**config.mk**
```make
export PLATFORM = asap7
export DESIGN_NAME = uart_cmd_parser
export DESIGN_NICKNAME = d
export VERILOG_FILES = /design/src/rtl/uart_axi_pkg.sv /design/src/rtl/uart_cmd_parser.sv
export SDC_FILE = /design/constraint.sdc
export NUM_CORES = 1
export LEC_CHECK = 0
export ABC_AREA = 1
export BUFFER_PORTS_ARGS = -buffer_cell BUFx2_ASAP7_75t_R
export CAP_MARGIN = 30
export CORE_ASPECT_RATIO = 1.2
export CORE_MARGIN = 0.75
export CORE_UTILIZATION = 33
export CORNER = TC
export DETAILED_ROUTE_END_ITERATION = 12
export PLACE_DENSITY = 0.56
export SLEW_MARGIN = 10
export SYNTH_ARGS = -nofsm -noshare
export SYNTH_HDL_FRONTEND = slang
export SYNTH_SLANG_ARGS = --single-unit
```
**constraint.sdc**
```tcl
# times in ps, capacitances in fF
create_clock -name aclk -period 395 [get_ports aclk]
set_input_delay 39.5 -clock aclk [delete_from_list [all_inputs] [get_ports aclk]]
set_output_delay 39.5 -clock aclk [all_outputs]
set_load 1 [all_outputs]
```
**src/rtl/uart_axi_pkg.sv**
```systemverilog
// Shared types and helpers for the uart_axi controller.
// Latency: n/a (types, constants and a combinational helper only).
// Backpressure: n/a.
package uart_axi_pkg;

  typedef enum logic [1:0] {
    CMD_WR = 2'd0,
    CMD_RD = 2'd1,
    CMD_RB = 2'd2
  } cmd_op_t;

  typedef enum logic [1:0] {
    ERR_NONE    = 2'd0,
    ERR_SYNTAX  = 2'd1,
    ERR_LENGTH  = 2'd2,
    ERR_OVERRUN = 2'd3
  } err_code_t;

  localparam logic [7:0] CHR_CR = 8'h0D;
  localparam logic [7:0] CHR_LF = 8'h0A;
  localparam logic [7:0] CHR_SP = 8'h20;

  // Returns {valid, nibble}; accepts 0-9, a-f and A-F.
  function automatic logic [4:0] hex2nib(input logic [7:0] b);
    logic [4:0] r;
    r = 5'd0;
    if (b >= 8'h30 && b <= 8'h39) begin
      r = {1'b1, b[3:0]};
    end else if ((b >= 8'h41 && b <= 8'h46) || (b >= 8'h61 && b <= 8'h66)) begin
      // Letter codes end in 1..6, so adding 9 yields 10..15.
      r = {1'b1, b[3:0] + 4'd9};
    end
    return r;
  endfunction

endpackage

```
**src/rtl/uart_cmd_parser.sv**
```systemverilog
// ASCII line parser: turns "w AAAA DDDDDDDD", "r AAAA", "br AAAA LL" lines into decoded commands.
// Latency: command valid the cycle after the terminating CR; error strobe the cycle after the bad byte.
// Backpressure: command held until i_cmd_ready; RX cannot stall, so bytes arriving while holding are dropped with ERR_OVERRUN.
module uart_cmd_parser
  import uart_axi_pkg::*;
#(
  parameter int P_ADDR_W = 16,
  parameter int P_DATA_W = 32,
  parameter int P_LEN_W  = 8
) (
  input  logic                aclk,
  input  logic                rst,
  input  logic                i_rx_valid,
  input  logic [7:0]          i_rx_data,
  output logic                o_cmd_valid,
  input  logic                i_cmd_ready,
  output logic [1:0]          o_cmd_op,
  output logic [P_ADDR_W-1:0] o_cmd_addr,
  output logic [P_DATA_W-1:0] o_cmd_wdata,
  output logic [P_LEN_W-1:0]  o_cmd_len,
  output logic                o_err_valid,
  output logic [1:0]          o_err_code,
  output logic                o_busy
);

  typedef enum logic [3:0] {
    S_IDLE, S_OPB, S_SP1, S_ADDR, S_SP2, S_DATA, S_LEN, S_CR, S_ISSUE, S_FLUSH
  } state_t;

  // Digit counter value on the final digit of each field.
  localparam logic [3:0] ADDR_LAST = 4'(P_ADDR_W / 4 - 1);
  localparam logic [3:0] DATA_LAST = 4'(P_DATA_W / 4 - 1);
  localparam logic [3:0] LEN_LAST  = 4'(P_LEN_W / 4 - 1);

  state_t                state_q, state_d;
  cmd_op_t               op_q, op_d;
  logic [P_ADDR_W-1:0]   addr_q;
  logic [P_DATA_W-1:0]   data_q;
  logic [P_LEN_W-1:0]    len_q;
  logic [3:0]            cnt_q;
  logic                  err_vld_q;
  err_code_t             err_code_q, err_code_d;
  logic                  err_set, shift_addr, shift_data, shift_len, cnt_inc, cnt_clr;

  logic [4:0] hx;
  logic       is_hex;
  logic [3:0] nib;
  logic [7:0] lc;
  logic       is_cr;

  assign hx     = hex2nib(i_rx_data);
  assign is_hex = hx[4];
  assign nib    = hx[3:0];
  assign lc     = i_rx_data | 8'h20;  // folds command letters to lower case
  assign is_cr  = (i_rx_data == CHR_CR);

  // State register.
  always_ff @(posedge aclk) begin
    if (rst) state_q <= S_IDLE;
    else     state_q <= state_d;
  end

  // Next-state decode and per-byte actions.
  always_comb begin
    state_d    = state_q;
    op_d       = op_q;
    shift_addr = 1'b0;
    shift_data = 1'b0;
    shift_len  = 1'b0;
    cnt_inc    = 1'b0;
    cnt_clr    = 1'b0;
    err_set    = 1'b0;
    err_code_d = ERR_NONE;
    if (state_q == S_ISSUE) begin
      if (i_cmd_ready) state_d = S_IDLE;
      if (i_rx_valid) begin
        err_set    = 1'b1;
        err_code_d = ERR_OVERRUN;
      end
    end else if (i_rx_valid) begin
      case (state_q)
        S_IDLE: begin
          if (lc == 8'h77) begin
            op_d = CMD_WR; state_d = S_SP1;
          end else if (lc == 8'h72) begin
            op_d = CMD_RD; state_d = S_SP1;
          end else if (lc == 8'h62) begin
            op_d = CMD_RB; state_d = S_OPB;
          end else if (!is_cr && i_rx_data != CHR_LF) begin
            err_set = 1'b1; err_code_d = ERR_SYNTAX; state_d = S_FLUSH;
          end
        end
        S_OPB: begin
          if (lc == 8'h72) begin
            state_d = S_SP1;
          end else begin
            // A CR here already ends the line, so there is nothing to flush.
            err_set = 1'b1; err_code_d = ERR_SYNTAX;
            state_d = is_cr ? S_IDLE : S_FLUSH;
          end
        end
        S_SP1, S_SP2: begin
          if (i_rx_data == CHR_SP) begin
            if (state_q == S_SP1)     state_d = S_ADDR;
            else if (op_q == CMD_WR)  state_d = S_DATA;
            else                      state_d = S_LEN;
          end else if (is_cr) begin
            err_set = 1'b1; err_code_d = ERR_LENGTH; state_d = S_IDLE;
          end else begin
            err_set = 1'b1; err_code_d = ERR_SYNTAX; state_d = S_FLUSH;
          end
        end
        S_ADDR, S_DATA, S_LEN: begin
          if (is_hex) begin
            shift_addr = (state_q == S_ADDR);
            shift_data = (state_q == S_DATA);
            shift_len  = (state_q == S_LEN);
            if (state_q == S_ADDR && cnt_q == ADDR_LAST) begin
              cnt_clr = 1'b1;
              state_d = (op_q == CMD_RD) ? S_CR : S_SP2;
            end else if ((state_q == S_DATA && cnt_q == DATA_LAST) ||
                         (state_q == S_LEN  && cnt_q == LEN_LAST)) begin
              cnt_clr = 1'b1;
              state_d = S_CR;
            end else begin
              cnt_inc = 1'b1;
            end
          end else if (is_cr) begin
            err_set = 1'b1; err_code_d = ERR_LENGTH; state_d = S_IDLE;
          end else begin
            err_set = 1'b1; err_code_d = ERR_SYNTAX; state_d = S_FLUSH;
          end
        end
        S_CR: begin
          if (is_cr) begin
            state_d = S_ISSUE;
          end else begin
            err_set    = 1'b1;
            err_code_d = is_hex ? ERR_LENGTH : ERR_SYNTAX;
            state_d    = S_FLUSH;
          end
        end
        S_FLUSH: begin
          if (is_cr) state_d = S_IDLE;
        end
        default: state_d = S_IDLE;
      endcase
    end
  end

  // Field accumulators, opcode and digit counter; wiped whenever the parser returns to idle.
  always_ff @(posedge aclk) begin
    if (rst || state_d == S_IDLE) begin
      op_q   <= CMD_WR;
      addr_q <= '0;
      data_q <= '0;
      len_q  <= '0;
      cnt_q  <= '0;
    end else begin
      op_q <= op_d;
      if (shift_addr) addr_q <= {addr_q[P_ADDR_W-5:0], nib};
      if (shift_data) data_q <= {data_q[P_DATA_W-5:0], nib};
      if (shift_len)  len_q  <= {len_q[P_LEN_W-5:0], nib};
      if (cnt_clr)      cnt_q <= '0;
      else if (cnt_inc) cnt_q <= cnt_q + 4'd1;
    end
  end

  // One-cycle registered error strobe.
  always_ff @(posedge aclk) begin
    if (rst) begin
      err_vld_q  <= 1'b0;
      err_code_q <= ERR_NONE;
    end else begin
      err_vld_q  <= err_set;
      err_code_q <= err_set ? err_code_d : ERR_NONE;
    end
  end

  assign o_cmd_valid = (state_q == S_ISSUE);
  assign o_cmd_op    = op_q;
  assign o_cmd_addr  = addr_q;
  assign o_cmd_wdata = data_q;
  assign o_cmd_len   = len_q;
  assign o_err_valid = err_vld_q;
  assign o_err_code  = err_code_q;
  assign o_busy      = (state_q != S_IDLE);

endmodule

```
**asap7_excerpts/config.mk**
```make
# Some lines of asap7/config.mk
# The design's config.mk overrides what is set with ?=.
export DONT_USE_CELLS          = *x1p*_ASAP7* *xp*_ASAP7*
export DONT_USE_CELLS          += SDF* ICG*
export MIN_ROUTING_LAYER       ?= M2
export MIN_CLK_ROUTING_LAYER   ?= M4
export MAX_ROUTING_LAYER       ?= M7
```
**asap7_excerpts/tech.lef**
```lef
# Some lines of asap7/lef/asap7_tech_1x_201209.lef
LAYER M1
  TYPE ROUTING ;
  DIRECTION VERTICAL ;
  PITCH 0.036 ;
  WIDTH 0.018 ;
END M1
LAYER M2
  TYPE ROUTING ;
  DIRECTION HORIZONTAL ;
  WIDTH 0.018 ;
  PITCH 0.045 0.036 ;
END M2
LAYER M3
  TYPE ROUTING ;
  DIRECTION VERTICAL ;
  PITCH 0.036 ;
  WIDTH 0.018 ;
END M3
LAYER M4
  TYPE ROUTING ;
  DIRECTION HORIZONTAL ;
  PITCH 0.048 ;
  WIDTH 0.024 ;
END M4
LAYER M5
  TYPE ROUTING ;
  DIRECTION VERTICAL ;
  PITCH 0.048 ;
  WIDTH 0.024 ;
END M5
LAYER M6
  TYPE ROUTING ;
  DIRECTION HORIZONTAL ;
  PITCH 0.064 ;
  WIDTH 0.032 ;
END M6
LAYER M7
  TYPE ROUTING ;
  DIRECTION VERTICAL ;
  PITCH 0.064 ;
  WIDTH 0.032 ;
  TYPE ROUTING ;
  DIRECTION VERTICAL ;
END M7
# Some lines of asap7/lef/asap7sc7p5t_28_R_1x_220121a.lef
SITE asap7sc7p5t
  CLASS CORE ;
  SIZE 0.054 BY 0.270 ;
END asap7sc7p5t
```
**asap7_excerpts/setRC.tcl**
```tcl
# Some lines of asap7/setRC.tcl
# Resistance in kohm and capacitance in fF, per um of wire. Final timing uses extracted values instead.
set_layer_rc -layer M2 -resistance 4.62311E-02 -capacitance 1.84542E-01
set_layer_rc -layer M3 -resistance 3.63251E-02 -capacitance 1.53955E-01
set_layer_rc -layer M4 -resistance 2.03083E-02 -capacitance 1.89434E-01
set_layer_rc -layer M5 -resistance 1.93005E-02 -capacitance 1.71593E-01
set_layer_rc -layer M6 -resistance 1.18619E-02 -capacitance 1.76146E-01
set_layer_rc -layer M7 -resistance 1.25311E-02 -capacitance 1.47030E-01
set_wire_rc -signal -resistance 3.23151E-02 -capacitance 1.73323E-01
set_wire_rc -clock -resistance 5.13971E-02 -capacitance 1.44549E-01
```
**asap7_excerpts/cells.lib**
```liberty
/* Parts of the Liberty data used for synthesis and timing (excerpt, values as in the source). It
   holds, for a selection of cell families, the type with the most total area after synthesis (run
   1). It also covers part of the worst setup path after synthesis (run 1). Delay tables are given
   for some arcs of that path, cut to the rows and columns near its slews and loads. All files have
   the units and conditions of the first. Everything else is left out. */
/* asap7/lib/NLDM/asap7sc7p5t_AO_RVT_TT_nldm_211120.lib.gz */
library (asap7sc7p5t_AO_RVT_TT_nldm_211120) {
  delay_model : table_lookup;
  capacitive_load_unit (1,ff);
  leakage_power_unit : "1pW";
  time_unit : "1ps";
  voltage_unit : "1V";
  input_threshold_pct_fall : 50;
  input_threshold_pct_rise : 50;
  nom_temperature : 25;
  nom_voltage : 0.7;
  output_threshold_pct_fall : 50;
  output_threshold_pct_rise : 50;
  slew_lower_threshold_pct_fall : 10;
  slew_lower_threshold_pct_rise : 10;
  slew_upper_threshold_pct_fall : 90;
  slew_upper_threshold_pct_rise : 90;
  operating_conditions (PVT_0P7V_25C) {
    process : 1;
    temperature : 25;
    voltage : 0.7;
  }
  cell (AO21x1_ASAP7_75t_R) {
    area : 0.08748;
    leakage_power () {
      value : 121.333;
    }
    pin (Y) {
      direction : output;
      function : "(A1 * A2) + (B)";
    }
    pin (A1) {
      direction : input;
      capacitance : 0.556025;
      rise_capacitance : 0.556025;
      fall_capacitance : 0.547479;
    }
    pin (A2) {
      direction : input;
      capacitance : 0.57002;
      rise_capacitance : 0.57002;
      fall_capacitance : 0.56961;
    }
    pin (B) {
      direction : input;
      capacitance : 0.570737;
      rise_capacitance : 0.56451;
      fall_capacitance : 0.570737;
    }
  }
}
/* asap7/lib/NLDM/asap7sc7p5t_INVBUF_RVT_TT_nldm_220122.lib.gz */
library (asap7sc7p5t_INVBUF_RVT_TT_nldm_211120) {
  lu_table_template (delay_template_7x7_x1) {
    variable_1 : input_net_transition;
    variable_2 : total_output_net_capacitance;
  }
  cell (BUFx2_ASAP7_75t_R) {
    area : 0.0729;
    pin (Y) {
      direction : output;
      function : "A";
      timing () {
        related_pin : "A";
        timing_sense : positive_unate;
        timing_type : combinational;
        cell_rise (delay_template_7x7_x1) {
          index_1 ("40, 80");
          index_2 ("1.44, 2.88, 5.76");
          values ( \
            "27.6291, 31.04, 37.1229", \
            "34.9755, 38.488, 44.615" \
          );
        }
      }
    }
    pin (A) {
      direction : input;
      capacitance : 0.534279;
      rise_capacitance : 0.534279;
      fall_capacitance : 0.53423;
    }
  }
  cell (INVx1_ASAP7_75t_R) {
    area : 0.04374;
    pin (Y) {
      direction : output;
      function : "!A";
      timing () {
        related_pin : "A";
        timing_sense : negative_unate;
        timing_type : combinational;
        cell_rise (delay_template_7x7_x1) {
          index_1 ("5, 10, 20");
          index_2 ("2.88, 5.76");
          values ( \
            "15.5755, 26.9756", \
            "17.3129, 28.738", \
            "21.1646, 32.4575" \
          );
        }
      }
    }
    pin (A) {
      direction : input;
      capacitance : 0.619928;
      rise_capacitance : 0.619928;
      fall_capacitance : 0.619647;
    }
  }
}
/* asap7/lib/NLDM/asap7sc7p5t_OA_RVT_TT_nldm_211120.lib.gz */
library (asap7sc7p5t_OA_RVT_TT_nldm_211120) {
  lu_table_template (delay_template_7x7_x1) {
    variable_1 : input_net_transition;
    variable_2 : total_output_net_capacitance;
  }
  cell (OA21x2_ASAP7_75t_R) {
    area : 0.10206;
    leakage_power () {
      value : 177.822;
    }
    pin (Y) {
      direction : output;
      function : "(A1 * B) + (A2 * B)";
    }
    pin (A1) {
      direction : input;
      capacitance : 0.554684;
      rise_capacitance : 0.547145;
      fall_capacitance : 0.554684;
    }
    pin (A2) {
      direction : input;
      capacitance : 0.584891;
      rise_capacitance : 0.583924;
      fall_capacitance : 0.584891;
    }
    pin (B) {
      direction : input;
      capacitance : 0.572654;
      rise_capacitance : 0.572654;
      fall_capacitance : 0.565111;
    }
  }
  cell (OAI21x1_ASAP7_75t_R) {
    area : 0.11664;
    pin (Y) {
      direction : output;
      function : "(!A1 * !A2) + (!B)";
      timing () {
        related_pin : "A1";
        timing_sense : negative_unate;
        timing_type : combinational;
        cell_fall (delay_template_7x7_x1) {
          index_1 ("20, 40");
          index_2 ("1.44, 2.88, 5.76, 11.52");
          values ( \
            "12.9974, 17.48, 25.8351, 42.2298", \
            "16.0822, 21.3603, 30.4874, 47.0291" \
          );
        }
      }
    }
    pin (A1) {
      direction : input;
      capacitance : 1.1124;
      rise_capacitance : 1.1124;
      fall_capacitance : 1.09705;
    }
    pin (A2) {
      direction : input;
      capacitance : 0.952497;
      rise_capacitance : 0.952497;
      fall_capacitance : 0.952422;
    }
    pin (B) {
      direction : input;
      capacitance : 1.25069;
      rise_capacitance : 1.24855;
      fall_capacitance : 1.25069;
    }
  }
}
/* asap7/lib/NLDM/asap7sc7p5t_SEQ_RVT_TT_nldm_220123.lib */
library (asap7sc7p5t_SEQ_RVT_TT_nldm_220123) {
  lu_table_template (delay_template_7x7) {
    variable_1 : input_net_transition;
    variable_2 : total_output_net_capacitance;
  }
  cell (DFFHQNx1_ASAP7_75t_R) {
    area : 0.2916;
    leakage_power () {
      value : 229.737;
    }
    pin (QN) {
      direction : output;
      function : "IQN";
      timing () {
        related_pin : "CLK";
        timing_sense : non_unate;
        timing_type : rising_edge;
        cell_fall (delay_template_7x7) {
          index_1 ("5, 10");
          index_2 ("2.88, 5.76");
          values ( \
            "58.9449, 71.3712", \
            "60.6831, 73.1098" \
          );
        }
      }
    }
    pin (CLK) {
      direction : input;
      capacitance : 0.474736;
      rise_capacitance : 0.474467;
      fall_capacitance : 0.474736;
    }
    pin (D) {
      direction : input;
      capacitance : 0.558822;
      rise_capacitance : 0.558822;
      fall_capacitance : 0.555706;
    }
    ff (IQN,IQNN) {
      clocked_on : "CLK";
      next_state : "!D";
    }
  }
}
/* asap7/lib/NLDM/asap7sc7p5t_SIMPLE_RVT_TT_nldm_211120.lib.gz */
library (asap7sc7p5t_SIMPLE_RVT_TT_nldm_211120) {
  lu_table_template (delay_template_7x7_x1) {
    variable_1 : input_net_transition;
    variable_2 : total_output_net_capacitance;
  }
  cell (NAND2x1_ASAP7_75t_R) {
    area : 0.08748;
    pin (Y) {
      direction : output;
      function : "(!A) + (!B)";
      timing () {
        related_pin : "A";
        timing_sense : negative_unate;
        timing_type : combinational;
        cell_rise (delay_template_7x7_x1) {
          index_1 ("40, 80, 160");
          index_2 ("1.44, 2.88, 5.76");
          values ( \
            "25.3203, 32.1452, 43.7216", \
            "34.8475, 43.9521, 58.3469", \
            "48.1528, 60.5689, 80.4883" \
          );
        }
      }
    }
    pin (A) {
      direction : input;
      capacitance : 0.990183;
      rise_capacitance : 0.990183;
      fall_capacitance : 0.953971;
    }
    pin (B) {
      direction : input;
      capacitance : 0.990331;
      rise_capacitance : 0.988843;
      fall_capacitance : 0.990331;
    }
  }
  cell (NOR2x1_ASAP7_75t_R) {
    area : 0.08748;
    leakage_power () {
      value : 82.0628;
    }
    pin (Y) {
      direction : output;
      function : "(!A * !B)";
    }
    pin (A) {
      direction : input;
      capacitance : 1.00136;
      rise_capacitance : 0.963743;
      fall_capacitance : 1.00136;
    }
    pin (B) {
      direction : input;
      capacitance : 1.01718;
      rise_capacitance : 1.01718;
      fall_capacitance : 1.01471;
    }
  }
  cell (NOR3x1_ASAP7_75t_R) {
    area : 0.16038;
    pin (Y) {
      direction : output;
      function : "(!A * !B * !C)";
      timing () {
        related_pin : "C";
        timing_sense : negative_unate;
        timing_type : combinational;
        cell_rise (delay_template_7x7_x1) {
          index_1 ("20, 40, 80");
          index_2 ("0.72, 1.44");
          values ( \
            "15.7965, 18.8082", \
            "18.843, 22.2497", \
            "22.5935, 26.7052" \
          );
        }
      }
    }
    pin (A) {
      direction : input;
      capacitance : 1.31584;
      rise_capacitance : 1.31584;
      fall_capacitance : 1.31276;
    }
    pin (B) {
      direction : input;
      capacitance : 1.27821;
      rise_capacitance : 1.22697;
      fall_capacitance : 1.27821;
    }
    pin (C) {
      direction : input;
      capacitance : 1.2352;
      rise_capacitance : 1.17855;
      fall_capacitance : 1.2352;
    }
  }
}
```
Word level (Yosys, flattened, before mapping)
Index checks and enable logic that the tools add are counted.

word-level totals
  word-level logic and storage cells = 132
  input bits = 12
  register bits = 69
  output and inout port bits = 63

cells by class
  muxes and demuxes = 74
  magnitude comparators = 6
  $add $sub $neg = 2
  reduce and logical (&&, ||, !) cells = 21
  bitwise gates (word level) = 2
  equal/unequal tests = 19

operator list
  operator                                                                           number
  4-bit 2-to-1 mux                                                                   14
  1-bit 2-to-1 mux                                                                   41
  2-bit 2-to-1 mux                                                                   13
  4-bit one-hot mux with 6 select lines                                              1
  7-bit by 6-bit equality test with 1-bit output (second input constant)             3
  4-bit by 3-bit equality test with 1-bit output (second input constant)             5
  8-bit by 7-bit >= comparator with 1-bit output (second input constant)             2
  8-bit by 7-bit less-or-equal comparator with 1-bit output (second input constant)  2
  4-bit by 2-bit equality test with 1-bit output (second input constant)             3
  5-bit 2-to-1 mux                                                                   2
  2-bit one-hot mux with 5 select lines                                              1
  4-bit by 1-bit equality test with 1-bit output (second input constant)             2
  4-bit equality test (second input constant)                                        2
  8-bit by 4-bit equality test with 1-bit output (second input constant)             1
  8-bit by 6-bit equality test with 1-bit output (second input constant)             1
  8-bit by 6-bit >= comparator with 1-bit output (second input constant)             1
  8-bit by 6-bit less-or-equal comparator with 1-bit output (second input constant)  1
  4-bit zero test                                                                    2
  8-bit by 4-bit inequality test with 1-bit output (second input constant)           1
  1-bit logical AND                                                                  7
  2-bit OR reduction                                                                 3
  1-bit one-hot mux with 5 select lines                                              1
  4-bit by 1-bit adder with 4-bit output (second input constant)                     1
  4-bit adder (second input constant)                                                1
  10 further kinds                                                                   13

Logic depth before layout (Yosys ltp)
Gate-level depths: netlist (run 1).

  depth in word-level cells = 13
  gate-level depth with buffers = 14
  mapped depth without buffers = 12

Least setup slack after synthesis (run 1)
Ideal clock, no wire load.

  path type = reg2reg
  from = reg state_q[3]
  to = reg addr_q[10] (netlist: o_cmd_addr[10])
  stages on the path, launching flop included = 12
  period minus slack after synthesis = 337.5 ps
  slack = 57.5 ps
  path buffers = 1
  required time = 377.0 ps
  setup time = 18.0 ps
  data arrival time = 319.5 ps
  path through = DFFHQNx1 NAND2x1 INVx1 NAND2x1 NOR2x1 INVx1 NOR2x1 NOR3x1 OAI21x1 NAND3x2 BUFx2 OA21x2

between the ends
  longest elaborated chain between the ends = 11

ends and longest elaborated chain
  item                                                                      RTL line                                                               RTL
  start: declaration                                                        uart_cmd_parser.sv:35                                                  state_t state_q, state_d;
  start signal: assignment                                                  uart_cmd_parser.sv:60                                                  else state_q <= state_d;
  4-bit by 3-bit equality test with 1-bit output, on equally long branches  uart_cmd_parser.sv:81, uart_cmd_parser.sv:121, uart_cmd_parser.sv:122
  1-bit logical AND, on equally long branches                               uart_cmd_parser.sv:121, uart_cmd_parser.sv:122
  1-bit logical OR                                                          uart_cmd_parser.sv:121                                                 end else if ((state_q == S_DATA && cnt_q == DATA_LAST) ||
  4-bit 2-to-1 mux                                                          uart_cmd_parser.sv:121
  4-bit 2-to-1 mux                                                          uart_cmd_parser.sv:118                                                 if (state_q == S_ADDR && cnt_q == ADDR_LAST) begin
  4-bit 2-to-1 mux                                                          uart_cmd_parser.sv:114                                                 if (is_hex) begin
  4-bit one-hot mux with 6 select lines                                     uart_cmd_parser.sv:81                                                  case (state_q)
  4-bit 2-to-1 mux                                                          uart_cmd_parser.sv:80                                                  end else if (i_rx_valid) begin
  4-bit 2-to-1 mux                                                          uart_cmd_parser.sv:74                                                  if (state_q == S_ISSUE) begin
  4-bit zero test                                                           uart_cmd_parser.sv:153                                                 if (rst || state_d == S_IDLE) begin
  1-bit logical OR                                                          uart_cmd_parser.sv:153
  end signal: assignment                                                    uart_cmd_parser.sv:161                                                 if (shift_addr) addr_q <= {addr_q[P_ADDR_W-5:0], nib};
  end: declaration                                                          uart_cmd_parser.sv:37                                                  logic [P_ADDR_W-1:0] addr_q;

Several ways; a longest one is shown, not always the timed one.
A chain may end at the register's enable or synchronous reset.

Final worst setup path (run 1)
  from = reg state_q[1]
  to = reg addr_q[14] (netlist: o_cmd_addr[14])

The elaborated chain is that of the path after synthesis.

Use of the excerpt's cells after synthesis (run 1)
cells by type
  cell                           number  area (µm²)
  DFFHQNx1                       69      20.120
  NOR2x1                         99      8.661
  OA21x2                         63      6.430
  AO21x1                         61      5.336
  INVx1                          97      4.243
  NAND2x1                        39      3.412
  OAI21x1                        15      1.750
  BUFx2                          15      1.094
  NOR3x1                         5       0.802
  types not in the excerpt (20)  72      8.675
  total                          535     60.522

Cell delays on the worst setup path before layout (run 1)
Ideal clock, no wire load.

launch
  path type = reg2reg
  clock arrival at the launching flip-flop = 0.0 ps

arcs
  cell      pins     transitions  slew at the input (ps)  output load (fF)  cell delay (ps)  output arrival (ps)
  DFFHQNx1  CLK->QN  rise->fall   0.0                     4.41              63.8             63.8
  NAND2x1   A->Y     fall->rise   44.6                    1.58              27.1             90.9
  INVx1     A->Y     rise->fall   28.7                    3.56              23.4             114.3
  NAND2x1   B->Y     fall->rise   29.2                    2.55              24.5             138.8
  NOR2x1    B->Y     rise->fall   31.4                    0.62              13.2             152.0
  INVx1     A->Y     fall->rise   12.9                    3.08              19.2             171.2
  NOR2x1    B->Y     rise->fall   29.7                    2.20              20.2             191.4
  NOR3x1    C->Y     fall->rise   22.0                    1.11              17.8             209.2
  OAI21x1   A1->Y    rise->fall   20.8                    3.10              18.3             227.4
  NAND3x2   B->Y     fall->rise   25.0                    6.08              29.3             256.7
  BUFx2     A->Y     rise->rise   41.8                    5.47              36.9             293.6
  OA21x2    A1->Y    rise->rise   28.2                    0.56              25.9             319.5

end of the path
  data arrival time = 319.5 ps
  required time = 377.0 ps
  slack = 57.5 ps

==> Flow_metrics.wiki, run 1 <==
{| class="wikitable"
! Metric !! Value
|-
| Placed wire-length estimate after detailed placement || 895 µm
|-
| Startpoint-to-endpoint class of the critical path || flip-flop to flip-flop
|-
| Final Hold Fails || 0
|-
| Global-route wire length before repair || 1.93 mm
|-
| Final number of max-transition violations || 0
|-
| Count of instances resized after the clock tree is built || 0
|-
| Post-CTS Setup Repair Bufs || 0
|-
| Post-Route Skew || 4.34 ps
|-
| Final Setup Violations || 0
|-
| Die ar. || 226 µm²
|-
| Buffer cell driving the clock tree root || BUFx4_ASAP7_75t_R
|-
| Total negative setup slack || 0 ps
|-
| Hold Path Depth || 4
|-
| Share of post-route cells with drive strength above 1 || 31.4%
|-
| Post-synth net total || 547
|-
| Number of top-level pins || 75
|-
| Global-route total usage across every layer || 6.63%
|-
| Area leader, netlist || DFFHQNx1_ASAP7_75t_R
|-
| Total power divided by cell area || 6280 nW/µm²
|-
| Standard-cell row count || 54
|-
| Yosys synthesis warning count || 1
|-
| Worst slack at placement || 26.4 ps
|-
| Worst-case vdd ir drop || 1.76 mV
|-
| Required time worst endpoint || 448 ps
|-
| Tcrit/Tclk final || 92.6%
|-
| Worst max-slew margin expressed relative to the limit || 56.8%
|-
| Residual antenna-violating net count after detailed routing || 0
|-
| Post-synthesis sequential area ratio || 33.2%
|-
| Starting density of the core || 33.7%
|-
| Worst-case clock buffer depth || 2
|-
| Worst-margin pin slew || 138 ps
|-
| Largest family of logic cells by synthesized area || compound AO/OA/AOI/OAI gates
|-
| Drt initial violations || 100
|-
| Sink of the worst hold path || state_q[3]$_SDFF_PP0_
|-
| Clock transition at the registers of the reported paths || 23 ps
|-
| Source of the worst hold timing path || i_cmd_ready
|-
| Fin nets || 614
|-
| Critical Path End Type || flip-flop
|-
| Worst-case register-to-register setup slack || 29 ps
|-
| Crit path time final || 366 ps
|-
| Share of the synthesized area in compound gates (AO/OA/AOI/OAI) || 26.9%
|-
| Detail-routed via count per cell || 6.02
|-
| Clock Latency Late Sink || 64 ps
|-
| Core region area || 180 µm²
|-
| Buffers & Inverters on Critical Path || 2
|-
| Number of buffer cells added on primary ports || 74
|-
| Hold bufs inserted after CTS || 0
|-
| Share of the synthesized area in the top cell type || 33.2%
|-
| Crit Reg-Reg Startpoint || state_q[1]$_SDFF_PP0_
|-
| Final core occ || 38.7%
|-
| Sum of routed wire length over all layers || 1.18 mm
|-
| Number of buffers created by CTS || 9
|-
| Ordered list of cells on the worst path || INVx2 -> NOR2x1 -> OAI21x1 -> NAND2x1 -> OAI21x1 -> AOI21x1 -> OAI21x1 -> NAND3x2 -> BUFx10 -> OA21x2
|-
| Unrepaired setup endpoints after global routing || no
|-
| CP max stage cell || DFFHQNx1_ASAP7_75t_R
|-
| Simple-gate portion of the synthesized area || 26.5%
|-
| Max frequency || 2730 MHz
|-
| Data arrival time of the critical path || 418 ps
|-
| Wire length per cell || 1.65 µm
|-
| Critical path's top delay family || compound AO/OA/AOI/OAI gates
|-
| Pin count of the biggest net entering global routing || 65
|-
| Count of different cell masters after synthesis || 29
|-
| Depth of the worst register-to-register path || 10
|-
| Count of unresolved DRC violations after routing || 0
|-
| First-pass DRT Iterations || 3
|-
| CTS tree || built
|-
| Largest incremental delay on the critical path || 73 ps
|-
| Post-Synthesis Cells || 535
|-
| Total number of clock tree sinks || 69
|-
| Static leakage || 68.1 nW
|-
| Total inserted antenna cells || 0
|-
| Smallest hold slack || 11.3 ps
|-
| Top post-synthesis cells by area || DFFHQNx1_ASAP7_75t_R, NOR2x1_ASAP7_75t_R, OA21x2_ASAP7_75t_R
|-
| Gr ovfl total || 0
|-
| Post-synthesis share of cell area spent on xor and xnor gates || 1.06%
|-
| Fraction of the mapped netlist area in adder cells || 0%
|-
| Number of global-route vias before repair || 4,248
|-
| Crit-path max FO || 42
|-
| Post-route setup slack || 29.2 ps
|-
| CTS H-Tree Depth || 3
|-
| Vias after detailed routing || 4,297
|-
| Startpoint type of the worst setup path || flip-flop
|-
| Most repeated library cell on the critical path || OAI21x1_ASAP7_75t_R
|-
| Placer's final routability congestion estimate || 0.534
|-
| Layout area overhead || 14.8%
|-
| Die height || 16.3 µm
|-
| Mapped Area || 60.5 µm²
|-
| Die Span X || 13.9 µm
|-
| Endpoint of the lowest-slack register-to-register path || o_cmd_addr[14]$_SDFFE_PP0P_
|-
| Max-cap violations || 0
|-
| Outcome || completed
|-
| Worst min path class || input port to flip-flop
|-
| Average cell area after synthesis || 0.113 µm²
|-
| Flip-flop and latch count after synthesis || 69
|}
-- cells by family after synthesis --
| family | Yosys count |
|---|---|
| buf+inv | 131 |
| compound gates | 161 |
| flops | 69 |
| simple gates | 170 |
| xor+xnor | 4 |
-- metal layers --
| layer | track usage, % | routed length (µm) | vias up |
|---|---|---|---|
| M3 | 13.7 | 584 | 174 |
| M5 | 2.46 | 43 | 0 |
| M2 | 14.2 | 478 | 2281 |
| M6 | 0 | 0 | 0 |
| M1 | - | - | 1793 |
| M7 | 0 | 0 | - |
| M4 | 1.98 | 75 | 49 |
-- worst max path at each step --
stage | slack (ps) | from | cells after the start | endpoint
global placement | 28 | i_rx_data[1] | 12 | o_cmd_addr[11]$_SDFFE_PP0P_
global route | 12 | state_q[1]$_SDFF_PP0_ | 11 | o_cmd_addr[4]$_SDFFE_PP0P_
detailed placement | 26 | i_rx_data[0] | 14 | cnt_q[0]$_SDFFE_PP0P_
finish | 29 | state_q[1]$_SDFF_PP0_ | 10 | o_cmd_addr[14]$_SDFFE_PP0P_
floorplan | 58 | state_q[3]$_SDFF_PP0_ | 11 | o_cmd_addr[10]$_SDFFE_PP0P_
CTS | 32 | state_q[1]$_SDFF_PP0_ | 12 | cnt_q[0]$_SDFFE_PP0P_
-- metrics by stage --
stage	cell area [µm²]	instances	total power, mW
5_1_grt	69.5	714	0.450
4_1_cts	69.5	714	0.441
3_5_place_dp	67.5	699	0.281
3_3_place_gp	67.5	699	0.280
6_report	69.5	714	0.437
2_1_floorplan	60.5	535	0.274
-- final cells by class --
type,instances,area [µm²]
flip-flops and latches,69,20.1
inverters,102,4.56
fillers,949,110
clock inverters,1,0.102
clock buffers,14,1.87
well taps,108,3.15
multi-input cells,335,32.9
repair buffers,85,6.77
-- placed cells by master (no fill, tap or decap), types with 2 or more instances in the layout --
cell type | synthesis | final
AO21x1_ASAP7_75t_R | 61 | 61
DFFHQNx1_ASAP7_75t_R | 69 | 69
OAI21x1_ASAP7_75t_R | 15 | 15
BUFx2_ASAP7_75t_R | 15 | 75
INVx2_ASAP7_75t_R | 4 | 4
NAND3x1_ASAP7_75t_R | 3 | 3
NOR3x1_ASAP7_75t_R | 5 | 5
XOR2x2_ASAP7_75t_R | 3 | 3
NAND2x2_ASAP7_75t_R | 5 | 5
AND3x1_ASAP7_75t_R | 3 | 3
AOI21x1_ASAP7_75t_R | 17 | 17
BUFx10_ASAP7_75t_R | 0 | 3
BUFx3_ASAP7_75t_R | 6 | 6
OA21x2_ASAP7_75t_R | 63 | 63
AND2x2_ASAP7_75t_R | 10 | 10
NOR2x1_ASAP7_75t_R | 99 | 99
BUFx4f_ASAP7_75t_R | 0 | 2
OR3x1_ASAP7_75t_R | 4 | 4
INVx1_ASAP7_75t_R | 97 | 97
NAND2x1_ASAP7_75t_R | 39 | 39
BUFx4_ASAP7_75t_R | 0 | 9
BUFx6f_ASAP7_75t_R | 7 | 3
-- cell usage after synthesis --
master                number
XNOR2x2_ASAP7_75t_R        1
AND2x2_ASAP7_75t_R        10
NOR2x1_ASAP7_75t_R        99
AOI221x1_ASAP7_75t_R       1
AOI211x1_ASAP7_75t_R       1
OAI21x1_ASAP7_75t_R       15
OR3x1_ASAP7_75t_R          4
BUFx12f_ASAP7_75t_R        1
NAND3x1_ASAP7_75t_R        3
BUFx2_ASAP7_75t_R         15
DFFHQNx1_ASAP7_75t_R      69
INVx1_ASAP7_75t_R         97
XOR2x2_ASAP7_75t_R         3
OA211x2_ASAP7_75t_R        1
NOR2x2_ASAP7_75t_R         1
NAND2x2_ASAP7_75t_R        5
OAI22x1_ASAP7_75t_R        1
BUFx6f_ASAP7_75t_R         7
AO221x1_ASAP7_75t_R        1
AO21x1_ASAP7_75t_R        61
NOR3x1_ASAP7_75t_R         5
NAND2x1_ASAP7_75t_R       39
OA21x2_ASAP7_75t_R        63
NAND3x2_ASAP7_75t_R        1
AND3x1_ASAP7_75t_R         3
INVx2_ASAP7_75t_R          4
AOI21x1_ASAP7_75t_R       17
BUFx3_ASAP7_75t_R          6
INVx4_ASAP7_75t_R          1
-- registers in the layout, indices dropped and copies added, names as in the netlist --
| name | count |
|---|---|
| cnt_q | 4 |
| o_cmd_addr | 16 |
| o_cmd_len | 8 |
| o_cmd_op | 2 |
| o_cmd_wdata | 32 |
| o_err_code | 2 |
| o_err_valid | 1 |
| state_q | 4 |
-- worst min-delay path, stage by stage --
cell                  delay, ps
BUFx2_ASAP7_75t_R            14
AOI221x1_ASAP7_75t_R         15
OAI21x1_ASAP7_75t_R          12
INVx1_ASAP7_75t_R             8
-- power by group --
| part | total, mW | leakage [nW] | switching, mW | internal, mW |
|---|---|---|---|---|
| registers | 0.209 | 15.1 | 0.00172 | 0.208 |
| logic | 0.0620 | 50.4 | 0.0417 | 0.0202 |
| clock network | 0.165 | 2.57 | 0.0757 | 0.0897 |
Power figures use the tool's default switching activity.
==> run 2, diff against run 1 <==
- PLACE_DENSITY: 0.56 -> default
- PLACE_DENSITY_LB_ADDON: default -> 0.3
==> Flow_metrics.wiki, run 2 (same netlist as run 1, synthesis figures left out) <==
{| class="wikitable"
! Metric !! Value
|-
| Outcome || completed
|-
| Final design instance area without fill || 69.6 µm²
|-
| Commonest cells after routing, fill and taps aside || NOR2x1_ASAP7_75t_R, INVx1_ASAP7_75t_R, BUFx2_ASAP7_75t_R
|-
| Ordered list of cells on the worst path || NAND2x1 -> INVx1 -> NAND2x1 -> NOR2x1 -> INVx1 -> NOR2x1 -> NOR3x1 -> OAI21x1 -> NAND3x2 -> BUFx3 -> OA21x2
|-
| Standard-cell row count || 54
|-
| Residual antenna-violating net count after detailed routing || 0
|-
| CP Launch Point || state_q[3]$_SDFF_PP0_
|-
| Number of top-level pins || 75
|-
| Total routed wire length on the M2 layer || 474 µm
|-
| Buffer cell driving the clock tree root || BUFx4_ASAP7_75t_R
|-
| Fin nets || 612
|-
| Sum of routed wire length over all layers || 1.15 mm
|-
| Clock Latency Late Sink || 63 ps
|-
| Worst-margin pin slew || 88.3 ps
|-
| Max frequency || 2690 MHz
|-
| Cell-internal power || 0.326 mW
|-
| Length of routed M4 wiring || 71 µm
|-
| Static leakage || 68.2 nW
|-
| Die ar. || 226 µm²
|-
| Data arrival time of the critical path || 422 ps
|-
| Starting density of the core || 33.7%
|-
| Vias after detailed routing || 4,293
|-
| Clock group share of total power || 39.0%
|-
| Fill count || 959
|-
| CTS tree || built
|-
| Final core occ || 38.8%
|-
| Gr ovfl total || 0
|-
| Max-cap violations || 0
|-
| Drt initial violations || 74
|-
| Overall Power || 0.444 mW
|-
| Total negative setup slack || 0 ps
|-
| Number of buffers created by CTS || 9
|-
| Core region area || 180 µm²
|-
| Hold bufs inserted after CTS || 0
|-
| Flip-flop count of the largest register, all copies and words added || 32
|-
| Crit path time final || 372 ps
|-
| Die height || 16.3 µm
|-
| Global-route total usage across every layer || 6.33%
|-
| WL M3 || 562 µm
|-
| CP max stage cell || DFFHQNx1_ASAP7_75t_R
|-
| First-pass DRT Iterations || 3
|-
| Final Setup Violations || 0
|-
| Power share of the sequential group || 47.2%
|-
| Largest incremental delay on the critical path || 73 ps
|-
| Fraction of power spent switching nets || 26.6%
|-
| Number of buffer cells added on primary ports || 74
|-
| Smallest hold slack || 11.8 ps
|-
| Worst max-slew margin expressed relative to the limit || 72.4%
|-
| Final number of max-transition violations || 0
|-
| Crit-path max FO || 27
|-
| CTS H-Tree Depth || 3
|-
| Area of the multi-input gates || 32.9 µm²
|-
| Number of global-route vias before repair || 4,134
|-
| Required time worst endpoint || 445 ps
|-
| Total inserted antenna cells || 0
|-
| Count of unresolved DRC violations after routing || 0
|-
| Tcrit/Tclk final || 94.1%
|-
| NetSw || 0.118 mW
|-
| Worst min path class || input port to flip-flop
|-
| Crit Reg-Reg Startpoint || state_q[3]$_SDFF_PP0_
|-
| Cell Area, Placed || 67.5 µm²
|-
| Placed wire-length estimate after detailed placement || 877 µm
|-
| Source of the worst hold timing path || i_cmd_ready
|-
| Share of post-route cells with drive strength above 1 || 31.2%
|-
| Global-route wire length before repair || 1.87 mm
|-
| Flip-flop and latch area || 20.1 µm²
|-
| Commonest non-fill, non-tap cell in the layout || NOR2x1_ASAP7_75t_R
|-
| Detail-routed via count per cell || 6.02
|-
| Worst-case vdd ir drop || 1.64 mV
|-
| Total power divided by cell area || 6380 nW/µm²
|-
| Worst-case clock buffer depth || 2
|-
| Count of instances resized after the clock tree is built || 0
|-
| Post-CTS Setup Repair Bufs || 0
|-
| Layout area overhead || 15.0%
|-
| Wire length per cell || 1.62 µm
|-
| Critical Path End Type || flip-flop
|-
| Unrepaired setup endpoints after global routing || no
|-
| Total number of clock tree sinks || 69
|-
| Placer's final routability congestion estimate || 0.535
|-
| Die Span X || 13.9 µm
|-
| Post-Route Skew || 3.87 ps
|-
| Final Hold Fails || 0
|-
| Relative contribution of combinational cells to total power || 13.9%
|-
| Startpoint-to-endpoint class of the critical path || flip-flop to flip-flop
|-
| Startpoint type of the worst setup path || flip-flop
|-
| Clock transition at the registers of the reported paths || 22 ps
|-
| Pin count of the biggest net entering global routing || 57
|}
-- run 2: layer usage --
layer	up-vias	track usage (%)	share of wire [%]
M5	0	2.43	3.8
M4	43	1.93	6.2
M6	0	0	0
M2	2313	13.3	41
M1	1790	-	-
M3	147	13.2	49
M7	-	0	0
-- run 2: worst max-delay path, delay by kind of cell (launching register included) --
kind	cells	cell delay [ps]
simple gates	6	136
flops	1	73
buf+inv	3	90
compound gates	2	54
-- run 2: path summary, 6_finish.rpt --
path	endpoint	slack, ps	cells past startpoint
worst max-delay path	o_cmd_addr[11]$_SDFFE_PP0P_	23	11
worst min-delay path	state_q[3]$_SDFF_PP0_	12	4
worst max register to register	o_cmd_addr[11]$_SDFFE_PP0P_	23	11
worst min register to register	o_cmd_addr[13]$_SDFFE_PP0P_	80	3
-- run 2: cell type report --
cell class | instances | share of cell area (%)
clock buffer | 15 | 2.91
sequential | 69 | 28.9
clock inverter | 1 | 0.105
timing repair buffer | 83 | 9.64
inverter | 102 | 6.56
tap | 108 | 4.53
multi-input combinational | 335 | 47.3
-- run 2: per-stage QoR --
stage,std cells,worst slack [ps]
final,713,23.5
after CTS,713,23.3
after floorplan,535,57.5
after global routing,713,5.20
after global placement,697,26.7
after detailed placement,697,23.2
-- run 2: power groups by stage --
stage | sequential [mW] | combinational, mW | clock, mW
finish | 0.210 | 0.0615 | 0.173
global route | 0.210 | 0.0650 | 0.181
CTS | 0.210 | 0.0623 | 0.175
detailed placement | 0.218 | 0.0621 | 0
global placement | 0.218 | 0.0620 | 0
floorplan | 0.218 | 0.0562 | 0
==> run 3, diff against run 2 <==
- clock period: 395 -> 340 ps (I/O delays scaled with it)
==> Flow_metrics.wiki, run 3 (same netlist as run 1, synthesis figures left out) <==
{| class="wikitable"
! Metric !! Value
|-
| Startpoint-to-endpoint class of the critical path || flip-flop to flip-flop
|-
| Static leakage || 76.3 nW
|-
| Worst-case vdd ir drop || 1.95 mV
|-
| Fin nets || 657
|-
| Final number of max-transition violations || 0
|-
| Critical Path End Type || flip-flop
|-
| Most repeated library cell on the critical path || NOR2x1_ASAP7_75t_R
|-
| Clock transition at the registers of the reported paths || 22 ps
|-
| Worst-margin pin slew || 74.4 ps
|-
| Buffer cell driving the clock tree root || BUFx4_ASAP7_75t_R
|-
| Gr ovfl total || 0
|-
| Unrepaired setup endpoints after global routing || yes
|-
| Number of top-level pins || 75
|-
| Tcrit/Tclk final || 97.2%
|-
| Total number of clock tree sinks || 69
|-
| Required time worst endpoint || 398 ps
|-
| Max frequency || 3030 MHz
|-
| Worst max-slew margin expressed relative to the limit || 76.8%
|-
| Power share of the sequential group || 46.8%
|-
| Die Span X || 13.9 µm
|-
| Wire length per cell || 1.60 µm
|-
| Cell-internal power || 0.377 mW
|-
| Number of buffers created by CTS || 9
|-
| Hold bufs inserted after CTS || 0
|-
| Total power divided by cell area || 7000 nW/µm²
|-
| Final Hold Fails || 0
|-
| CTS H-Tree Depth || 3
|-
| Final design instance area without fill || 74.2 µm²
|-
| Worst min path class || input port to flip-flop
|-
| Vias after detailed routing || 4,431
|-
| Buffers & Inverters on Critical Path || 2
|-
| Clock group share of total power || 35.8%
|-
| Worst-case clock buffer depth || 2
|-
| Core region area || 180 µm²
|-
| Outcome || completed
|-
| Final core occ || 41.3%
|-
| Detail-routed via count per cell || 5.85
|-
| Global-route total usage across every layer || 6.69%
|-
| Crit path time final || 330 ps
|-
| Max-cap violations || 0
|-
| First-pass DRT Iterations || 3
|-
| Starting density of the core || 33.7%
|-
| Final Setup Violations || 0
|-
| Layout area overhead || 22.5%
|-
| Total inserted antenna cells || 0
|-
| Smallest hold slack || 8.66 ps
|-
| Post-Route Skew || 4.25 ps
|-
| Sum of routed wire length over all layers || 1.21 mm
|-
| Pin count of the biggest net entering global routing || 33
|-
| Commonest cells after routing, fill and taps aside || INVx1_ASAP7_75t_R, NOR2x1_ASAP7_75t_R, BUFx2_ASAP7_75t_R
|-
| Global-route wire length before repair || 1.96 mm
|-
| Fraction of power spent switching nets || 27.3%
|-
| Relative contribution of combinational cells to total power || 17.3%
|-
| Count of unresolved DRC violations after routing || 0
|-
| Drt initial violations || 101
|-
| Crit-path max FO || 5
|-
| Fill count || 947
|-
| Number of buffer cells added on primary ports || 74
|-
| Largest incremental delay on the critical path || 76 ps
|-
| Die ar. || 226 µm²
|-
| Cell Area, Placed || 70.6 µm²
|-
| Startpoint type of the worst setup path || flip-flop
|-
| Placer's final routability congestion estimate || 0.542
|-
| Number of global-route vias before repair || 4,261
|-
| CTS tree || built
|-
| Clock Latency Late Sink || 63 ps
|-
| CP max stage cell || DFFHQNx2_ASAP7_75t_R
|-
| NetSw || 0.142 mW
|-
| Standard-cell row count || 54
|-
| Share of post-route cells with drive strength above 1 || 37.3%
|-
| Data arrival time of the critical path || 388 ps
|-
| Flip-flop count of the largest register, all copies and words added || 32
|-
| Residual antenna-violating net count after detailed routing || 0
|-
| Ordered list of cells on the worst path || BUFx6f -> NAND2x2 -> NOR2x1 -> NOR2x2 -> NOR2x1 -> NAND2x1 -> OAI21x1 -> NOR3x1 -> AOI21x1 -> BUFx6f -> OAI21x1 -> NOR2x1
|-
| Die height || 16.3 µm
|-
| Critical path's top delay family || simple AND/OR/NAND/NOR gates
|-
| Placed wire-length estimate after detailed placement || 940 µm
|}
[run 3: cell count changes in the layout (fill, tap and decap cells not counted), sizes merged]
cell  change
BUF      +43
INV       +1
[run 3: repair_timing]
action                                 4_1_cts  5_1_grt
gates cloned                                 0        1
setup buffers                                1        7
pin swaps                                    1        7
resized for setup                            1       15
setup endpoints to repair                    5       52
endpoints found under the hold margin        0        0
[run 3: through the flow]
stage                     setup slack (ps)  power, mW  instances  TNS [ps]
after floorplan                       2.51      0.318        535         0
after global placement                4.08      0.334        733         0
after global routing                 -3.93      0.535        757     -29.4
after detailed placement             -2.21      0.334        733     -9.09
final                                 9.55      0.519        757         0
after CTS                             1.27      0.514        749         0
[run 3: worst reg2reg max path, stage delays in order, from the launching register on]
cell and delay [ps]:
DFFHQNx2_ASAP7_75t_R 76, BUFx6f_ASAP7_75t_R 29, NAND2x2_ASAP7_75t_R 13, NOR2x1_ASAP7_75t_R 17, NOR2x2_ASAP7_75t_R 15, NOR2x1_ASAP7_75t_R 20, NAND2x1_ASAP7_75t_R 23, OAI21x1_ASAP7_75t_R 18
NOR3x1_ASAP7_75t_R 17, AOI21x1_ASAP7_75t_R 22, BUFx6f_ASAP7_75t_R 27, OAI21x1_ASAP7_75t_R 29, NOR2x1_ASAP7_75t_R 21
[run 3: power by group through the flow]
stage | Clock, mW | Combinational, mW | Sequential [mW]
after floorplan | 0 | 0.0652 | 0.253
after global placement | 0 | 0.0813 | 0.253
after detailed placement | 0 | 0.0815 | 0.253
after CTS | 0.189 | 0.0821 | 0.243
after global routing | 0.197 | 0.0946 | 0.243
final | 0.186 | 0.0899 | 0.243
[run 3: final timing paths]
check                                    from                          end  slack, ps  depth (start not counted)
setup / recovery        state_q[0]$_SDFF_PP0_        cnt_q[1]$_SDFFE_PP0P_         10                         12
hold reg to reg   o_cmd_addr[13]$_SDFFE_PP0P_  o_cmd_addr[13]$_SDFFE_PP0P_         81                          3
setup reg to reg        state_q[0]$_SDFF_PP0_        cnt_q[1]$_SDFFE_PP0P_         10                         12
hold / removal                    i_cmd_ready        state_q[3]$_SDFF_PP0_          9                          4
[run 3: per-layer routing]
layer / GRT usage [%] / routed length, µm / vias to the layer above
M1: - / - / 1880
M2: 14.5 / 488 / 2339
M3: 13.7 / 606 / 162
M4: 1.65 / 70 / 50
M5: 2.70 / 46 / 0
M6: 0 / 0 / 0
M7: 0 / 0 / -
[run 3: final cells by class]
type                       count  area [µm²]  share of cell area [%]
multi-input combinational    335        33.5                    45.1
sequential                    69        20.1                    27.1
timing repair buffer         128        10.9                    14.7
inverter                     102        4.59                    6.19
tap                          108        3.15                    4.25
clock buffer                  13        1.75                    2.36
clock inverter                 2       0.146                   0.197
